### src/rtl/regfile_pkg.sv
// regfile_pkg: shared definitions for the multi-port register file and its dump engine.
// Contents: dump state encoding, default widths, and the hard-wired zero register index.
package regfile_pkg;
   typedef enum logic [1:0] {
      DUMP_IDLE = 2'd0,
      DUMP_SEND = 2'd1,
      DUMP_DONE = 2'd2
   } dump_state_e;
   localparam int DEF_DATA_WIDTH = 32;
   localparam int DEF_ADDR_WIDTH = 5;
   localparam int ZERO_IDX       = 0;
endpackage

### src/rtl/regfile_dump_fsm.sv
// regfile_dump_fsm: streams every register in address order over a valid/ready handshake.
// Ports: clk, reset (async active-low), dump_start/dump_ready (requests),
//        rd_addr/rd_data (dedicated array read port with zero/bypass applied by the parent),
//        dump_busy/dump_valid/dump_addr/dump_data/dump_done (beat stream and status).
module regfile_dump_fsm
   import regfile_pkg::*;
#(
   parameter int DATA_WIDTH = DEF_DATA_WIDTH,
   parameter int ADDR_WIDTH = DEF_ADDR_WIDTH
) (
   input  logic                  clk,
   input  logic                  reset,
   input  logic                  dump_start,
   input  logic                  dump_ready,
   output logic [ADDR_WIDTH-1:0] rd_addr,
   input  logic [DATA_WIDTH-1:0] rd_data,
   output logic                  dump_busy,
   output logic                  dump_valid,
   output logic [ADDR_WIDTH-1:0] dump_addr,
   output logic [DATA_WIDTH-1:0] dump_data,
   output logic                  dump_done
);
   dump_state_e           state_q, state_d;
   logic [ADDR_WIDTH-1:0] addr_q, addr_d;
   logic [DATA_WIDTH-1:0] data_q, data_d;

   always_ff @(posedge clk or negedge reset) begin
      if (!reset) begin
         state_q <= DUMP_IDLE;
         addr_q  <= '0;
         data_q  <= '0;
      end else begin
         state_q <= state_d;
         addr_q  <= addr_d;
         data_q  <= data_d;
      end
   end

   // The read port always looks at the beat that would be loaded next, so a
   // write landing on the same edge is captured through the parent's bypass.
   assign rd_addr = (state_q == DUMP_IDLE) ? '0 : addr_q + ADDR_WIDTH'(1);

   always_comb begin
      state_d = state_q;
      addr_d  = addr_q;
      data_d  = data_q;
      unique case (state_q)
         DUMP_IDLE: if (dump_start) begin
            state_d = DUMP_SEND;
            addr_d  = '0;
            data_d  = rd_data;
         end
         DUMP_SEND: if (dump_ready) begin
            if (&addr_q) state_d = DUMP_DONE;
            else begin
               addr_d = rd_addr;
               data_d = rd_data;
            end
         end
         DUMP_DONE: state_d = DUMP_IDLE;
         default:   state_d = DUMP_IDLE;
      endcase
   end

   always_comb begin
      dump_valid = (state_q == DUMP_SEND);
      dump_busy  = (state_q != DUMP_IDLE);
      dump_done  = (state_q == DUMP_DONE);
      dump_addr  = addr_q;
      dump_data  = data_q;
   end
endmodule

### src/rtl/regfile_mp.sv
// regfile_mp: parametrised multi-read-port integer register file with write bypass and debug dump.
// Ports: clk, reset (async active-low, clears the array),
//        A_RD/RD (NUM_RD packed combinational read ports), A3/WD3/WE3 (write port),
//        dump_start/dump_ready in, dump_busy/dump_valid/dump_addr/dump_data/dump_done out.
module regfile_mp
   import regfile_pkg::*;
#(
   parameter int DATA_WIDTH = DEF_DATA_WIDTH,
   parameter int ADDR_WIDTH = DEF_ADDR_WIDTH,
   parameter int NUM_RD     = 2,
   parameter int ZERO_REG   = 1,
   parameter int BYPASS     = 1
) (
   input  logic                         clk,
   input  logic                         reset,
   input  logic [NUM_RD*ADDR_WIDTH-1:0] A_RD,
   output logic [NUM_RD*DATA_WIDTH-1:0] RD,
   input  logic [ADDR_WIDTH-1:0]        A3,
   input  logic [DATA_WIDTH-1:0]        WD3,
   input  logic                         WE3,
   input  logic                         dump_start,
   output logic                         dump_busy,
   output logic                         dump_valid,
   input  logic                         dump_ready,
   output logic [ADDR_WIDTH-1:0]        dump_addr,
   output logic [DATA_WIDTH-1:0]        dump_data,
   output logic                         dump_done
);
   localparam int DEPTH = 1 << ADDR_WIDTH;
   localparam logic [ADDR_WIDTH-1:0] ZERO_A = ADDR_WIDTH'(ZERO_IDX);

   logic [DATA_WIDTH-1:0] ram_q [DEPTH];
   logic [DATA_WIDTH-1:0] ram_d [DEPTH];
   logic                  wr_ok;
   logic [ADDR_WIDTH-1:0] dump_rd_addr;
   logic [DATA_WIDTH-1:0] dump_rd_data;

   // A write to x0 is dropped entirely, so it must not be bypassed either.
   assign wr_ok = WE3 && !((ZERO_REG != 0) && (A3 == ZERO_A));

   always_comb begin
      ram_d = ram_q;
      if (wr_ok) ram_d[A3] = WD3;
   end

   always_ff @(posedge clk or negedge reset) begin
      if (!reset) ram_q <= '{default: '0};
      else        ram_q <= ram_d;
   end

   for (genvar i = 0; i < NUM_RD; i++) begin : g_rd
      logic [ADDR_WIDTH-1:0] a;
      assign a = A_RD[i*ADDR_WIDTH +: ADDR_WIDTH];
      assign RD[i*DATA_WIDTH +: DATA_WIDTH] =
         ((ZERO_REG != 0) && (a == ZERO_A)) ? '0 :
         ((BYPASS != 0) && wr_ok && (A3 == a)) ? WD3 : ram_q[a];
   end

   assign dump_rd_data =
      ((ZERO_REG != 0) && (dump_rd_addr == ZERO_A)) ? '0 :
      ((BYPASS != 0) && wr_ok && (A3 == dump_rd_addr)) ? WD3 : ram_q[dump_rd_addr];

   regfile_dump_fsm #(
      .DATA_WIDTH (DATA_WIDTH),
      .ADDR_WIDTH (ADDR_WIDTH)
   ) u_dump (
      .clk        (clk),
      .reset      (reset),
      .dump_start (dump_start),
      .dump_ready (dump_ready),
      .rd_addr    (dump_rd_addr),
      .rd_data    (dump_rd_data),
      .dump_busy  (dump_busy),
      .dump_valid (dump_valid),
      .dump_addr  (dump_addr),
      .dump_data  (dump_data),
      .dump_done  (dump_done)
   );
endmodule

### config.mk
export PLATFORM = asap7
export DESIGN_NAME = regfile_mp
export DESIGN_NICKNAME = d
export VERILOG_FILES = /design/src/rtl/regfile_pkg.sv /design/src/rtl/regfile_dump_fsm.sv /design/src/rtl/regfile_mp.sv
export SDC_FILE = /design/constraint.sdc
export NUM_CORES = 2
export LEC_CHECK = 0
export ABC_CLOCK_PERIOD_IN_PS = 930
export BUFFER_PORTS_ARGS = -buffer_cell BUFx2_ASAP7_75t_R
export CELL_PAD_IN_SITES_DETAIL_PLACEMENT = 1
export CELL_PAD_IN_SITES_GLOBAL_PLACEMENT = 2
export CORE_MARGIN = 3
export CORE_UTILIZATION = 46
export CORNER = BC
export CTS_CLUSTER_SIZE = 16
export DETAILED_ROUTE_END_ITERATION = 8
export GPL_ROUTABILITY_DRIVEN = 0
export PLACE_DENSITY = 0.95
export SLEW_MARGIN = 20
export SYNTH_ARGS = -nofsm -noshare
export SYNTH_HDL_FRONTEND = slang
export SYNTH_SLANG_ARGS = --single-unit
export TNS_END_PERCENT = 20
### constraint.sdc
# times in ps, capacitances in fF
create_clock -name clk -period 930 [get_ports clk]
set_input_delay 186 -clock clk [delete_from_list [all_inputs] [get_ports clk]]
set_output_delay 186 -clock clk [all_outputs]
set_load 5 [all_outputs]
### asap7_excerpts/config.mk
# From asap7/config.mk (excerpt)
# A value set with ?= is a default, which the design's own settings replace.
export DONT_USE_CELLS          = *x1p*_ASAP7* *xp*_ASAP7*
export DONT_USE_CELLS          += SDF* ICG*
export PLACE_DENSITY ?= 0.60
export MIN_ROUTING_LAYER       ?= M2
export MIN_CLK_ROUTING_LAYER   ?= M4
export MAX_ROUTING_LAYER       ?= M7
### asap7_excerpts/tech.lef
# From asap7/lef/asap7_tech_1x_201209.lef (excerpt)
LAYER M2
  TYPE ROUTING ;
  DIRECTION HORIZONTAL ;
  WIDTH 0.018 ;
  PITCH 0.045 0.036 ;
END M2
LAYER M3
  TYPE ROUTING ;
  DIRECTION VERTICAL ;
  PITCH 0.036 ;
  WIDTH 0.018 ;
END M3
LAYER M4
  TYPE ROUTING ;
  DIRECTION HORIZONTAL ;
  PITCH 0.048 ;
  WIDTH 0.024 ;
END M4
LAYER M5
  TYPE ROUTING ;
  DIRECTION VERTICAL ;
  PITCH 0.048 ;
  WIDTH 0.024 ;
END M5
LAYER M6
  TYPE ROUTING ;
  DIRECTION HORIZONTAL ;
  PITCH 0.064 ;
  WIDTH 0.032 ;
END M6
LAYER M7
  TYPE ROUTING ;
  DIRECTION VERTICAL ;
  PITCH 0.064 ;
  WIDTH 0.032 ;
  TYPE ROUTING ;
  DIRECTION VERTICAL ;
END M7
# From asap7/lef/asap7sc7p5t_28_R_1x_220121a.lef (excerpt)
SITE asap7sc7p5t
  CLASS CORE ;
  SIZE 0.054 BY 0.270 ;
END asap7sc7p5t
### asap7_excerpts/setRC.tcl
# From asap7/setRC.tcl (excerpt)
# kohm/um and fF/um, for estimates until the routed wires are extracted.
set_layer_rc -layer M2 -resistance 4.62311E-02 -capacitance 1.84542E-01
set_layer_rc -layer M3 -resistance 3.63251E-02 -capacitance 1.53955E-01
set_layer_rc -layer M4 -resistance 2.03083E-02 -capacitance 1.89434E-01
set_layer_rc -layer M5 -resistance 1.93005E-02 -capacitance 1.71593E-01
set_layer_rc -layer M6 -resistance 1.18619E-02 -capacitance 1.76146E-01
set_layer_rc -layer M7 -resistance 1.25311E-02 -capacitance 1.47030E-01
set_wire_rc -signal -resistance 3.23151E-02 -capacitance 1.73323E-01
set_wire_rc -clock -resistance 5.13971E-02 -capacitance 1.44549E-01
### asap7_excerpts/cells.lib
/* Parts of the Liberty data used for synthesis and timing (excerpt, values as in the source). It
   holds, for a selection of cell families, the type with the most total area after synthesis. Some
   cells of the worst setup path after synthesis are included. Some of that path's arcs have their
   delay table, with only the index points near the path's slews and loads. Of an arc's conditions,
   only those that set its delay on the path are kept. Units and nominal conditions, the same in
   each file, are given once. Other cells, attributes and tables are omitted. */
/* asap7/lib/NLDM/asap7sc7p5t_AO_RVT_FF_nldm_211120.lib.gz */
library (asap7sc7p5t_AO_RVT_FF_nldm_211120) {
  delay_model : table_lookup;
  capacitive_load_unit (1,ff);
  leakage_power_unit : "1pW";
  time_unit : "1ps";
  voltage_unit : "1V";
  nom_temperature : 0;
  nom_voltage : 0.77;
  operating_conditions (PVT_0P77V_0C) {
    process : 1;
    temperature : 0;
    voltage : 0.77;
  }
  lu_table_template (delay_template_7x7_x1) {
    variable_1 : input_net_transition;
    variable_2 : total_output_net_capacitance;
  }
  cell (AO21x1_ASAP7_75t_R) {
    area : 0.08748;
    leakage_power () {
      value : 82.0151;
    }
    pin (Y) {
      direction : output;
      function : "(A1 * A2) + (B)";
      timing () {
        related_pin : "A2";
        timing_sense : positive_unate;
        timing_type : combinational;
        cell_fall (delay_template_7x7_x1) {
          index_1 ("5, 10");
          index_2 ("0.72, 1.44");
          values ( \
            "13.5205, 15.6911", \
            "14.8948, 17.0571" \
          );
        }
      }
      timing () {
        related_pin : "B";
        timing_sense : positive_unate;
        timing_type : combinational;
        when : "(!A1 * A2)";
        cell_fall (delay_template_7x7_x1) {
          index_1 ("5, 10, 20");
          index_2 ("0.72, 1.44, 2.88");
          values ( \
            "14.9859, 17.1689, 20.9613", \
            "16.1007, 18.2854, 22.0666", \
            "18.1893, 20.3957, 24.1997" \
          );
        }
      }
    }
    pin (A1) {
      direction : input;
      capacitance : 0.620008;
    }
    pin (A2) {
      direction : input;
      capacitance : 0.634173;
    }
    pin (B) {
      direction : input;
      capacitance : 0.634463;
    }
  }
}
/* asap7/lib/NLDM/asap7sc7p5t_INVBUF_RVT_FF_nldm_220122.lib.gz */
library (asap7sc7p5t_INVBUF_RVT_FF_nldm_211120) {
  lu_table_template (delay_template_7x7_x1) {
    variable_1 : input_net_transition;
    variable_2 : total_output_net_capacitance;
  }
  cell (BUFx2_ASAP7_75t_R) {
    area : 0.0729;
    pin (Y) {
      direction : output;
      function : "A";
      timing () {
        related_pin : "A";
        timing_sense : positive_unate;
        timing_type : combinational;
        cell_rise (delay_template_7x7_x1) {
          index_1 ("5, 10, 20, 40");
          index_2 ("1.44, 2.88, 5.76, 11.52");
          values ( \
            "12.833, 15.1458, 19.2469, 27.0069", \
            "14.375, 16.6819, 20.7855, 28.5441", \
            "17.1077, 19.4002, 23.4934, 31.2509", \
            "20.8177, 23.184, 27.2907, 35.1222" \
          );
        }
      }
    }
    pin (A) {
      direction : input;
      capacitance : 0.577042;
    }
  }
}
/* asap7/lib/NLDM/asap7sc7p5t_OA_RVT_FF_nldm_211120.lib.gz */
library (asap7sc7p5t_OA_RVT_FF_nldm_211120) {
  lu_table_template (delay_template_7x7_x1) {
    variable_1 : input_net_transition;
    variable_2 : total_output_net_capacitance;
  }
  cell (OA211x2_ASAP7_75t_R) {
    area : 0.11664;
    leakage_power () {
      value : 109.87;
    }
    pin (Y) {
      direction : output;
      function : "(A1 * B * C) + (A2 * B * C)";
    }
    pin (A1) {
      direction : input;
      capacitance : 0.541166;
    }
    pin (A2) {
      direction : input;
      capacitance : 0.570419;
    }
    pin (B) {
      direction : input;
      capacitance : 0.437017;
    }
    pin (C) {
      direction : input;
      capacitance : 0.447261;
    }
  }
  cell (OA21x2_ASAP7_75t_R) {
    area : 0.10206;
    pin (Y) {
      direction : output;
      function : "(A1 * B) + (A2 * B)";
      timing () {
        related_pin : "B";
        timing_sense : positive_unate;
        timing_type : combinational;
        when : "(A1 * !A2)";
        cell_fall (delay_template_7x7_x1) {
          index_1 ("5, 10, 20");
          index_2 ("2.88, 5.76");
          values ( \
            "14.6307, 18.3546", \
            "16.2854, 20.017", \
            "19.4093, 23.1649" \
          );
        }
      }
    }
    pin (A1) {
      direction : input;
      capacitance : 0.618357;
    }
    pin (A2) {
      direction : input;
      capacitance : 0.64849;
    }
    pin (B) {
      direction : input;
      capacitance : 0.636321;
    }
  }
}
/* asap7/lib/NLDM/asap7sc7p5t_SIMPLE_RVT_FF_nldm_211120.lib.gz */
library (asap7sc7p5t_SIMPLE_RVT_FF_nldm_250407) {
  lu_table_template (delay_template_7x7) {
    variable_1 : input_net_transition;
    variable_2 : total_output_net_capacitance;
  }
  cell (NOR2x1_ASAP7_75t_R) {
    area : 0.08748;
    cell_leakage_power : 45.8729;
    leakage_power () {
      value : 45.8729;
    }
    pin (Y) {
      direction : output;
      function : "(!A * !B)";
      timing () {
        related_pin : "B";
        timing_sense : negative_unate;
        timing_type : combinational;
        cell_fall (delay_template_7x7) {
          index_1 ("20, 40");
          index_2 ("0.72, 1.44, 2.88");
          values ( \
            "8.81029, 11.4265, 15.6103", \
            "11.1162, 14.5169, 20.0074" \
          );
        }
      }
    }
    pin (A) {
      direction : input;
      capacitance : 1.08944;
    }
    pin (B) {
      direction : input;
      capacitance : 1.10419;
    }
  }
  cell (OR3x1_ASAP7_75t_R) {
    area : 0.08748;
    pin (Y) {
      direction : output;
      function : "(A) + (B) + (C)";
      timing () {
        related_pin : "C";
        timing_sense : positive_unate;
        timing_type : combinational;
        cell_fall (delay_template_7x7) {
          index_1 ("5, 10");
          index_2 ("0.72, 1.44");
          values ( \
            "19.7481, 22.3152", \
            "20.6325, 23.1986" \
          );
        }
      }
    }
    pin (A) {
      direction : input;
      capacitance : 0.653695;
    }
    pin (B) {
      direction : input;
      capacitance : 0.613187;
    }
    pin (C) {
      direction : input;
      capacitance : 0.646268;
    }
  }
}
/* asap7/lib/NLDM/asap7sc7p5t_SEQ_RVT_FF_nldm_220123.lib */
library (asap7sc7p5t_SEQ_RVT_FF_nldm_220123) {
  cell (DFFASRHQNx1_ASAP7_75t_R) {
    area : 0.37908;
    leakage_power () {
      value : 190.671;
    }
    pin (QN) {
      direction : output;
      function : "IQN";
    }
    pin (CLK) {
      direction : input;
      capacitance : 0.503152;
    }
    pin (D) {
      direction : input;
      capacitance : 0.623429;
    }
    pin (RESETN) {
      direction : input;
      capacitance : 0.802909;
    }
    pin (SETN) {
      direction : input;
      capacitance : 1.16446;
    }
    ff (IQN,IQNN) {
      clear : "!SETN";
      clocked_on : "CLK";
      next_state : "!D";
      preset : "!RESETN";
    }
  }
}
; ---- Word level (Yosys, flattened, before mapping)
; Cells that the tools add are included.
[classes]
n_eq_ne = 9
n_bitwise = 4
magnitude_cmp = 5
n_reduce_logical = 16
n_mux = 31
addsub = 1
[op_table]
columns = cell, n
row1 = $bwmux 1024, 1
row2 = $mux 32, 16
row3 = $bmux 32 s5, 3
row4 = $demux 32 s5, 1
row5 = $pmux 32 s2, 1
row6 = $ge 6x6->1 const B, 4
row7 = $not 5->6, 4
row8 = $logic_not 5->1, 4
row9 = $mux 5, 4
row10 = $eq 5x5->1, 3
row11 = $pmux 5 s2, 1
row12 = $lt 6x1->1 const B, 1
row13 = $mux 2, 3
row14 = $add 5x1->5 const B, 1
row15 = $logic_and 1x1->1, 5
row16 = $reduce_and 5->1, 1
row17 = $ne 2x1->1 const B, 2
row18 = $ne 2x2->1 const B, 2
row19 = $pmux 2 s2, 1
row20 = $reduce_and 4->1, 1
row21 = $reduce_bool 2->1, 2
row22 = $reduce_and 3->1, 1
row23 = $eq 2x1->1 const B, 1
row24 = $eq 2x2->1 const B, 1
row25 = 2 further kinds, 2
[totals]
wordCells = 101
output_inout_bits = 104
inputBits = 52
reg_bits = 1063

; ---- Longest topological paths before layout
[logic_depth]
ltp_word = 11
depth_mapped = 12
ltp_nobuf = 8

; ---- Modules after synthesis
; From an unflattened synthesis, not the netlist that was laid out.
[hier_totals]
hier_cells = 8884
area_unflattened_um2 = 1103.983
[by_module_without_submodules]
columns = mod, area_per_inst_um2, instances, seq_area_each_um2, cells_each
row1 = regfile_mp, 1075.435, 1, 376.047, 8687
row2 = regfile_dump_fsm, 28.548, 1, 14.784, 197

; ---- Worst setup path before layout
; No wires, ideal clock.
[synth_path]
path_kind = input -> output
startpoint = input port A_RD[0]
endpoint = output port RD[12]
n_path_buf = 4
path_slack_ps = 346.4
t_arrival_ps = 397.6
cell_stages = 11
required_time_ps = 744.0
cell_sequence = BUFx2 BUFx2 BUFx2 BUFx2 NOR2x1 AO21x1 AO21x1 OA211x2 OA21x2 OR3x1 OA21x2
[synth_via]
elab_chain_cells = 6
word_cells_on_any_way = 9
cone_classes = eq/ne (1) / mux (5) / bitwise (1) / reduce/logical (2)
[synth_rtl]
columns = element, line_no
row1 = start: declaration, regfile_mp.sv:16  ; input logic [NUM_RD*ADDR_WIDTH-1:0] A_RD,
row2 = $not 5->6 (not written as such), regfile_mp.sv:56  ; ((BYPASS != 0) && wr_ok && (A3 == a)) ? WD3 : ram_q[a];
row3 = $bmux 32 s5, regfile_mp.sv:56
row4 = $mux 32 (not written as such) (2 in series), regfile_mp.sv:56
row5 = $mux 32, regfile_mp.sv:56
row6 = $mux 32 (*), regfile_mp.sv:55  ; ((ZERO_REG != 0) && (a == ZERO_A)) ? '0 :
row7 = end: declaration, regfile_mp.sv:17  ; output logic [NUM_RD*DATA_WIDTH-1:0] RD,
; Mark *: on every way between the ends. The rest lies on a longest branch, timed or not. The select of a mux whose other input is x is not followed.

; ---- Worst setup path after layout
[layout_path]
startpoint = input port A_RD[6]
endpoint = output port RD[39]
; The elaborated chain is that of the path after synthesis.

; ---- The excerpt's cells in the synthesized netlist
[synth_cell_usage]
columns = cell_type, n, area_um2
row1 = DFFASRHQNx1, 1031, 390.831
row2 = AO21x1, 1687, 147.579
row3 = OA211x2, 961, 112.091
row4 = NOR2x1, 1166, 102.002
row5 = BUFx2, 928, 67.651
row6 = OR3x1, 372, 32.543
row7 = OA21x2, 183, 18.677
row8 = other types (37), 2429, 228.746
row9 = total, 8757, 1100.119

; ---- Worst setup path after synthesis, arc by arc
; No wires, ideal clock.
[synth_path_start]
path_kind = input -> output
input_arrival_ps = 186.0
[synth_arcs]
columns = cell_type, arc, edge_in_out, input_transition_ps, fanout, output_load_fF, cell_delay_ps
row1 = BUFx2, A->Y, rise->rise, 0.0, 7, 4.04, 15.3
row2 = BUFx2, A->Y, rise->rise, 15.0, 10, 5.88, 22.3
row3 = BUFx2, A->Y, rise->rise, 20.4, 10, 7.78, 26.3
row4 = BUFx2, A->Y, rise->rise, 26.0, 10, 11.04, 31.8
row5 = NOR2x1, B->Y, rise->fall, 35.7, 1, 0.63, 10.2
row6 = AO21x1, B->Y, fall->fall, 13.1, 1, 0.63, 16.5
row7 = AO21x1, A2->Y, fall->fall, 7.0, 1, 0.57, 13.6
row8 = OA211x2, A2->Y, fall->fall, 6.7, 1, 0.62, 21.1
row9 = OA21x2, A1->Y, fall->fall, 9.2, 1, 0.65, 16.5
row10 = OR3x1, C->Y, fall->fall, 6.2, 1, 0.63, 19.6
row11 = OA21x2, B->Y, fall->fall, 8.2, 1, 5.00, 18.4
[synth_capture]
t_arrival_ps = 397.6
required_time_ps = 744.0
path_slack_ps = 346.4

==> impl_metrics.json <==
{
  "run_status": "complete, no violations",
  "cell_area_power_density_nw_per_um2": 7429,
  "route.antenna.remaining_nets": 0,
  "grt_max_degree": 118,
  "synthFlopType": "DFFASRHQNx1_ASAP7_75t_R",
  "crit_arrival_ps": 662,
  "yosys_register_bits": 1031,
  "cts.htree.levels": 3,
  "max-cap-violations": 0,
  "timing.hold.ws_ps": 50.94,
  "routed_wl_um": 43340,
  "floorplan.initialDensity_pct": 46.32,
  "vias_per_cell": 9.958,
  "drive_gt1_share_pct": 24.58,
  "design.core.area_um2": 2375,
  "yosys.cell_count.top_type": "AO21x1_ASAP7_75t_R",
  "wirelength_m2_um": 12050,
  "cts_buffers": 74,
  "yosysTopAreaCellShare_pct": 35.53,
  "headroom_to_the_max_slew_limit_pct": 8.036,
  "slew_viol_final": 0,
  "setup-violations-final": 0,
  "power_uw": 8587,
  "clock_skew_ps": 8.867,
  "die_width_um": 54.90,
  "end_kind": "output port",
  "grt_first_pass_wirelength_um": 58870,
  "floorplan.rows": 180,
  "drtPass1Iterations": 6,
  "cts-resized-gates": 0,
  "cts_num_sinks": 1031,
  "drc_errors": 0,
  "synthArstFlopShare_pct": 100.0,
  "drt_first_iter_violations": 3137,
  "cts_buffer_depth": 3,
  "wl_per_cell_um": 4.460,
  "clkSlewWorstSetupHoldPaths_ps": 12,
  "dieArea_um2": 3014,
  "layout_min_cycle_time_ps": 848.0,
  "cts-root-buf": "BUFx16f_ASAP7_75t_R",
  "grt_util_all_layers_pct": 16.33,
  "postCtsSetupRepairBufs": 0,
  "grt_setup_unrepaired": "no",
  "area_growth_syn_to_layout_pct": 5.075,
  "timing.final.crit_share_pct": 91.18,
  "detailroute.wirelength.m3_um": 20280,
  "setup.worst_path.class": "input port to output port",
  "syn_inst": 8757,
  "setup_total_negative_slack_ps": 0,
  "critical_path.max_fanout": 59,
  "yosys-top-cells-area": "DFFASRHQNx1_ASAP7_75t_R (36%), AO21x1_ASAP7_75t_R (13%), OA211x2_ASAP7_75t_R (10%)",
  "syn-cell-area_um2": 1100,
  "io_buffer_count": 155,
  "cp_data_required_time_ps": 744,
  "ports": 156,
  "ys_types": 44,
  "post_cts_hold_buffer_count": 0,
  "postPlaceCellArea_um2": 1120,
  "cp-start-kind": "input port",
  "grt.overflow.total": 0,
  "ir_drop_worst_vdd_mv": 4.108,
  "grt_pass1_vias": 83070,
  "design.final.nets": 9315,
  "cts_tree": "built",
  "fmaxAchievable_mhz": 1179,
  "routed-wl-m4_um": 8827,
  "p_leak_uw": 0.5932,
  "antenna-diode-count": 0,
  "synthesis.area_per_instance_um2": 0.1256,
  "synthTopCellsByCount": "AO21x1_ASAP7_75t_R (1687), NOR2x1_ASAP7_75t_R (1166), DFFASRHQNx1_ASAP7_75t_R (1031)",
  "dpl.hpwl_um": 26200,
  "post-synth-top-area-cell": "DFFASRHQNx1_ASAP7_75t_R",
  "floorplan.die.height_um": 54.90,
  "finalInstanceArea_um2": 1156,
  "via_total_after_detailed_routing": 96790,
  "yosysWarnings": 1,
  "hold_path.class": "flop to flop",
  "clk_latency_ps": 83,
  "tightestPinTransition_ps": 294.3,
  "number_of_endpoints_with_negative_hold_slack_in_the_final_report": 0,
  "layout.filler_cells": 15790,
  "seq_area_frac_synth_pct": 35.53
}
==> metrics by stage <==
step / worst slack, ps / std cells / utilization [%]
2_1_floorplan: 346.4 / 9787 / -
3_3_place_gp: 157.4 / 9629 / 47.15
3_5_place_dp: 152.4 / 9630 / 47.16
4_1_cts: 151.6 / 9711 / 48.56
5_1_grt: 120.5 / 9719 / 48.67
6_report: 82.03 / 9719 / 48.67
==> critical path, stage by stage <==
cell and delay [ps]:
BUFx8_ASAP7_75t_R 19, BUFx16f_ASAP7_75t_R 30, BUFx3_ASAP7_75t_R 53, OA211x2_ASAP7_75t_R 77
OR3x1_ASAP7_75t_R 22, AO21x1_ASAP7_75t_R 16, OA211x2_ASAP7_75t_R 25, OR3x1_ASAP7_75t_R 23
OA21x2_ASAP7_75t_R 20, BUFx2_ASAP7_75t_R 24
==> final timing paths <==
kind                                          start                  end  slack [ps]  depth (start not counted)
min in group asynchronous                     reset           ram_q[145]         109                          1
worst min-delay path            u_dump.dump_data[9]  u_dump.dump_data[9]          51                          2
worst min register to register  u_dump.dump_data[9]  u_dump.dump_data[9]          51                          2
worst max-delay path                        A_RD[6]               RD[39]          82                         10
worst max register to register  u_dump.dump_addr[0]  u_dump.dump_data[5]         385                          9
max in group asynchronous                     reset            ram_q[68]         552                          4
==> cell families after synthesis <==
group	Yosys count	synth area share (%)
and+or+nand+nor	2690	21.55
other	1	0.003976
DFF	1031	35.53
xor gates and xnor gates	18	0.2651
buffers and inverters	1546	8.701
AOI/OAI and AO/OA	3471	33.96
==> metal layers <==
metal	GRT usage [%]	vias up	part of all wire, %
M1	-	30640	-
M2	34.60	54270	28
M3	32.42	10610	47
M4	8.003	1178	20
M5	4.807	81	4.6
M6	0.2512	14	0.27
M7	0.2509	-	0.18
==> state kept, by name, summed over array words and instances, names as in the netlist <==
| register | flops |
|---|---|
| ram_q | 992 |
| u_dump.dump_data | 32 |
| u_dump.dump_addr | 5 |
| u_dump.state_q | 2 |
==> final cells by class <==
type                            count  area (um2)  share of cell area [%]
Inverter                          601       26.55                   2.297
Timing Repair Buffer              345       32.56                   2.816
Clock buffer                       78       32.81                   2.838
Tap cell                          451       13.15                   1.138
Clock inverter                      3      0.3937                 0.03406
Tie cell                         1031       45.10                   3.901
Sequential cell                  1031       390.8                   33.81
Multi-Input combinational cell   6179       614.6                   53.17
==> placed cells by master (no fill, tap or decap), types with 9 or more instances in the layout <==
cell type | Yosys | routed
AND2x2_ASAP7_75t_R | 257 | 255
AND3x1_ASAP7_75t_R | 80 | 80
AO21x1_ASAP7_75t_R | 1687 | 1687
AO221x1_ASAP7_75t_R | 121 | 121
AO222x2_ASAP7_75t_R | 11 | 11
AO22x1_ASAP7_75t_R | 40 | 40
AO32x1_ASAP7_75t_R | 27 | 27
AOI211x1_ASAP7_75t_R | 29 | 29
AOI21x1_ASAP7_75t_R | 33 | 33
AOI22x1_ASAP7_75t_R | 23 | 23
BUFx16f_ASAP7_75t_R | 0 | 18
BUFx2_ASAP7_75t_R | 928 | 150
BUFx24_ASAP7_75t_R | 0 | 68
BUFx3_ASAP7_75t_R | 11 | 145
BUFx6f_ASAP7_75t_R | 4 | 36
DFFASRHQNx1_ASAP7_75t_R | 1031 | 1031
INVx1_ASAP7_75t_R | 601 | 590
NAND2x1_ASAP7_75t_R | 613 | 610
NOR2x1_ASAP7_75t_R | 1166 | 1155
NOR2x2_ASAP7_75t_R | 0 | 11
OA211x2_ASAP7_75t_R | 961 | 961
OA21x2_ASAP7_75t_R | 183 | 183
OA222x2_ASAP7_75t_R | 89 | 89
OA22x2_ASAP7_75t_R | 146 | 146
OAI22x1_ASAP7_75t_R | 101 | 101
OR2x2_ASAP7_75t_R | 149 | 148
OR3x1_ASAP7_75t_R | 372 | 371
OR4x1_ASAP7_75t_R | 29 | 29
TIEHIx1_ASAP7_75t_R | 1 | 1031
XNOR2x2_ASAP7_75t_R | 9 | 9
==> report_power, final <==
part           leakage [uW]  internal, uW  switching (uW)  total, uW
logic                 0.434          2060            2110       4170
registers             0.125          2120             572       2700
clock network        0.0345          1070             654       1720
(Power assumes the default switching activity.)
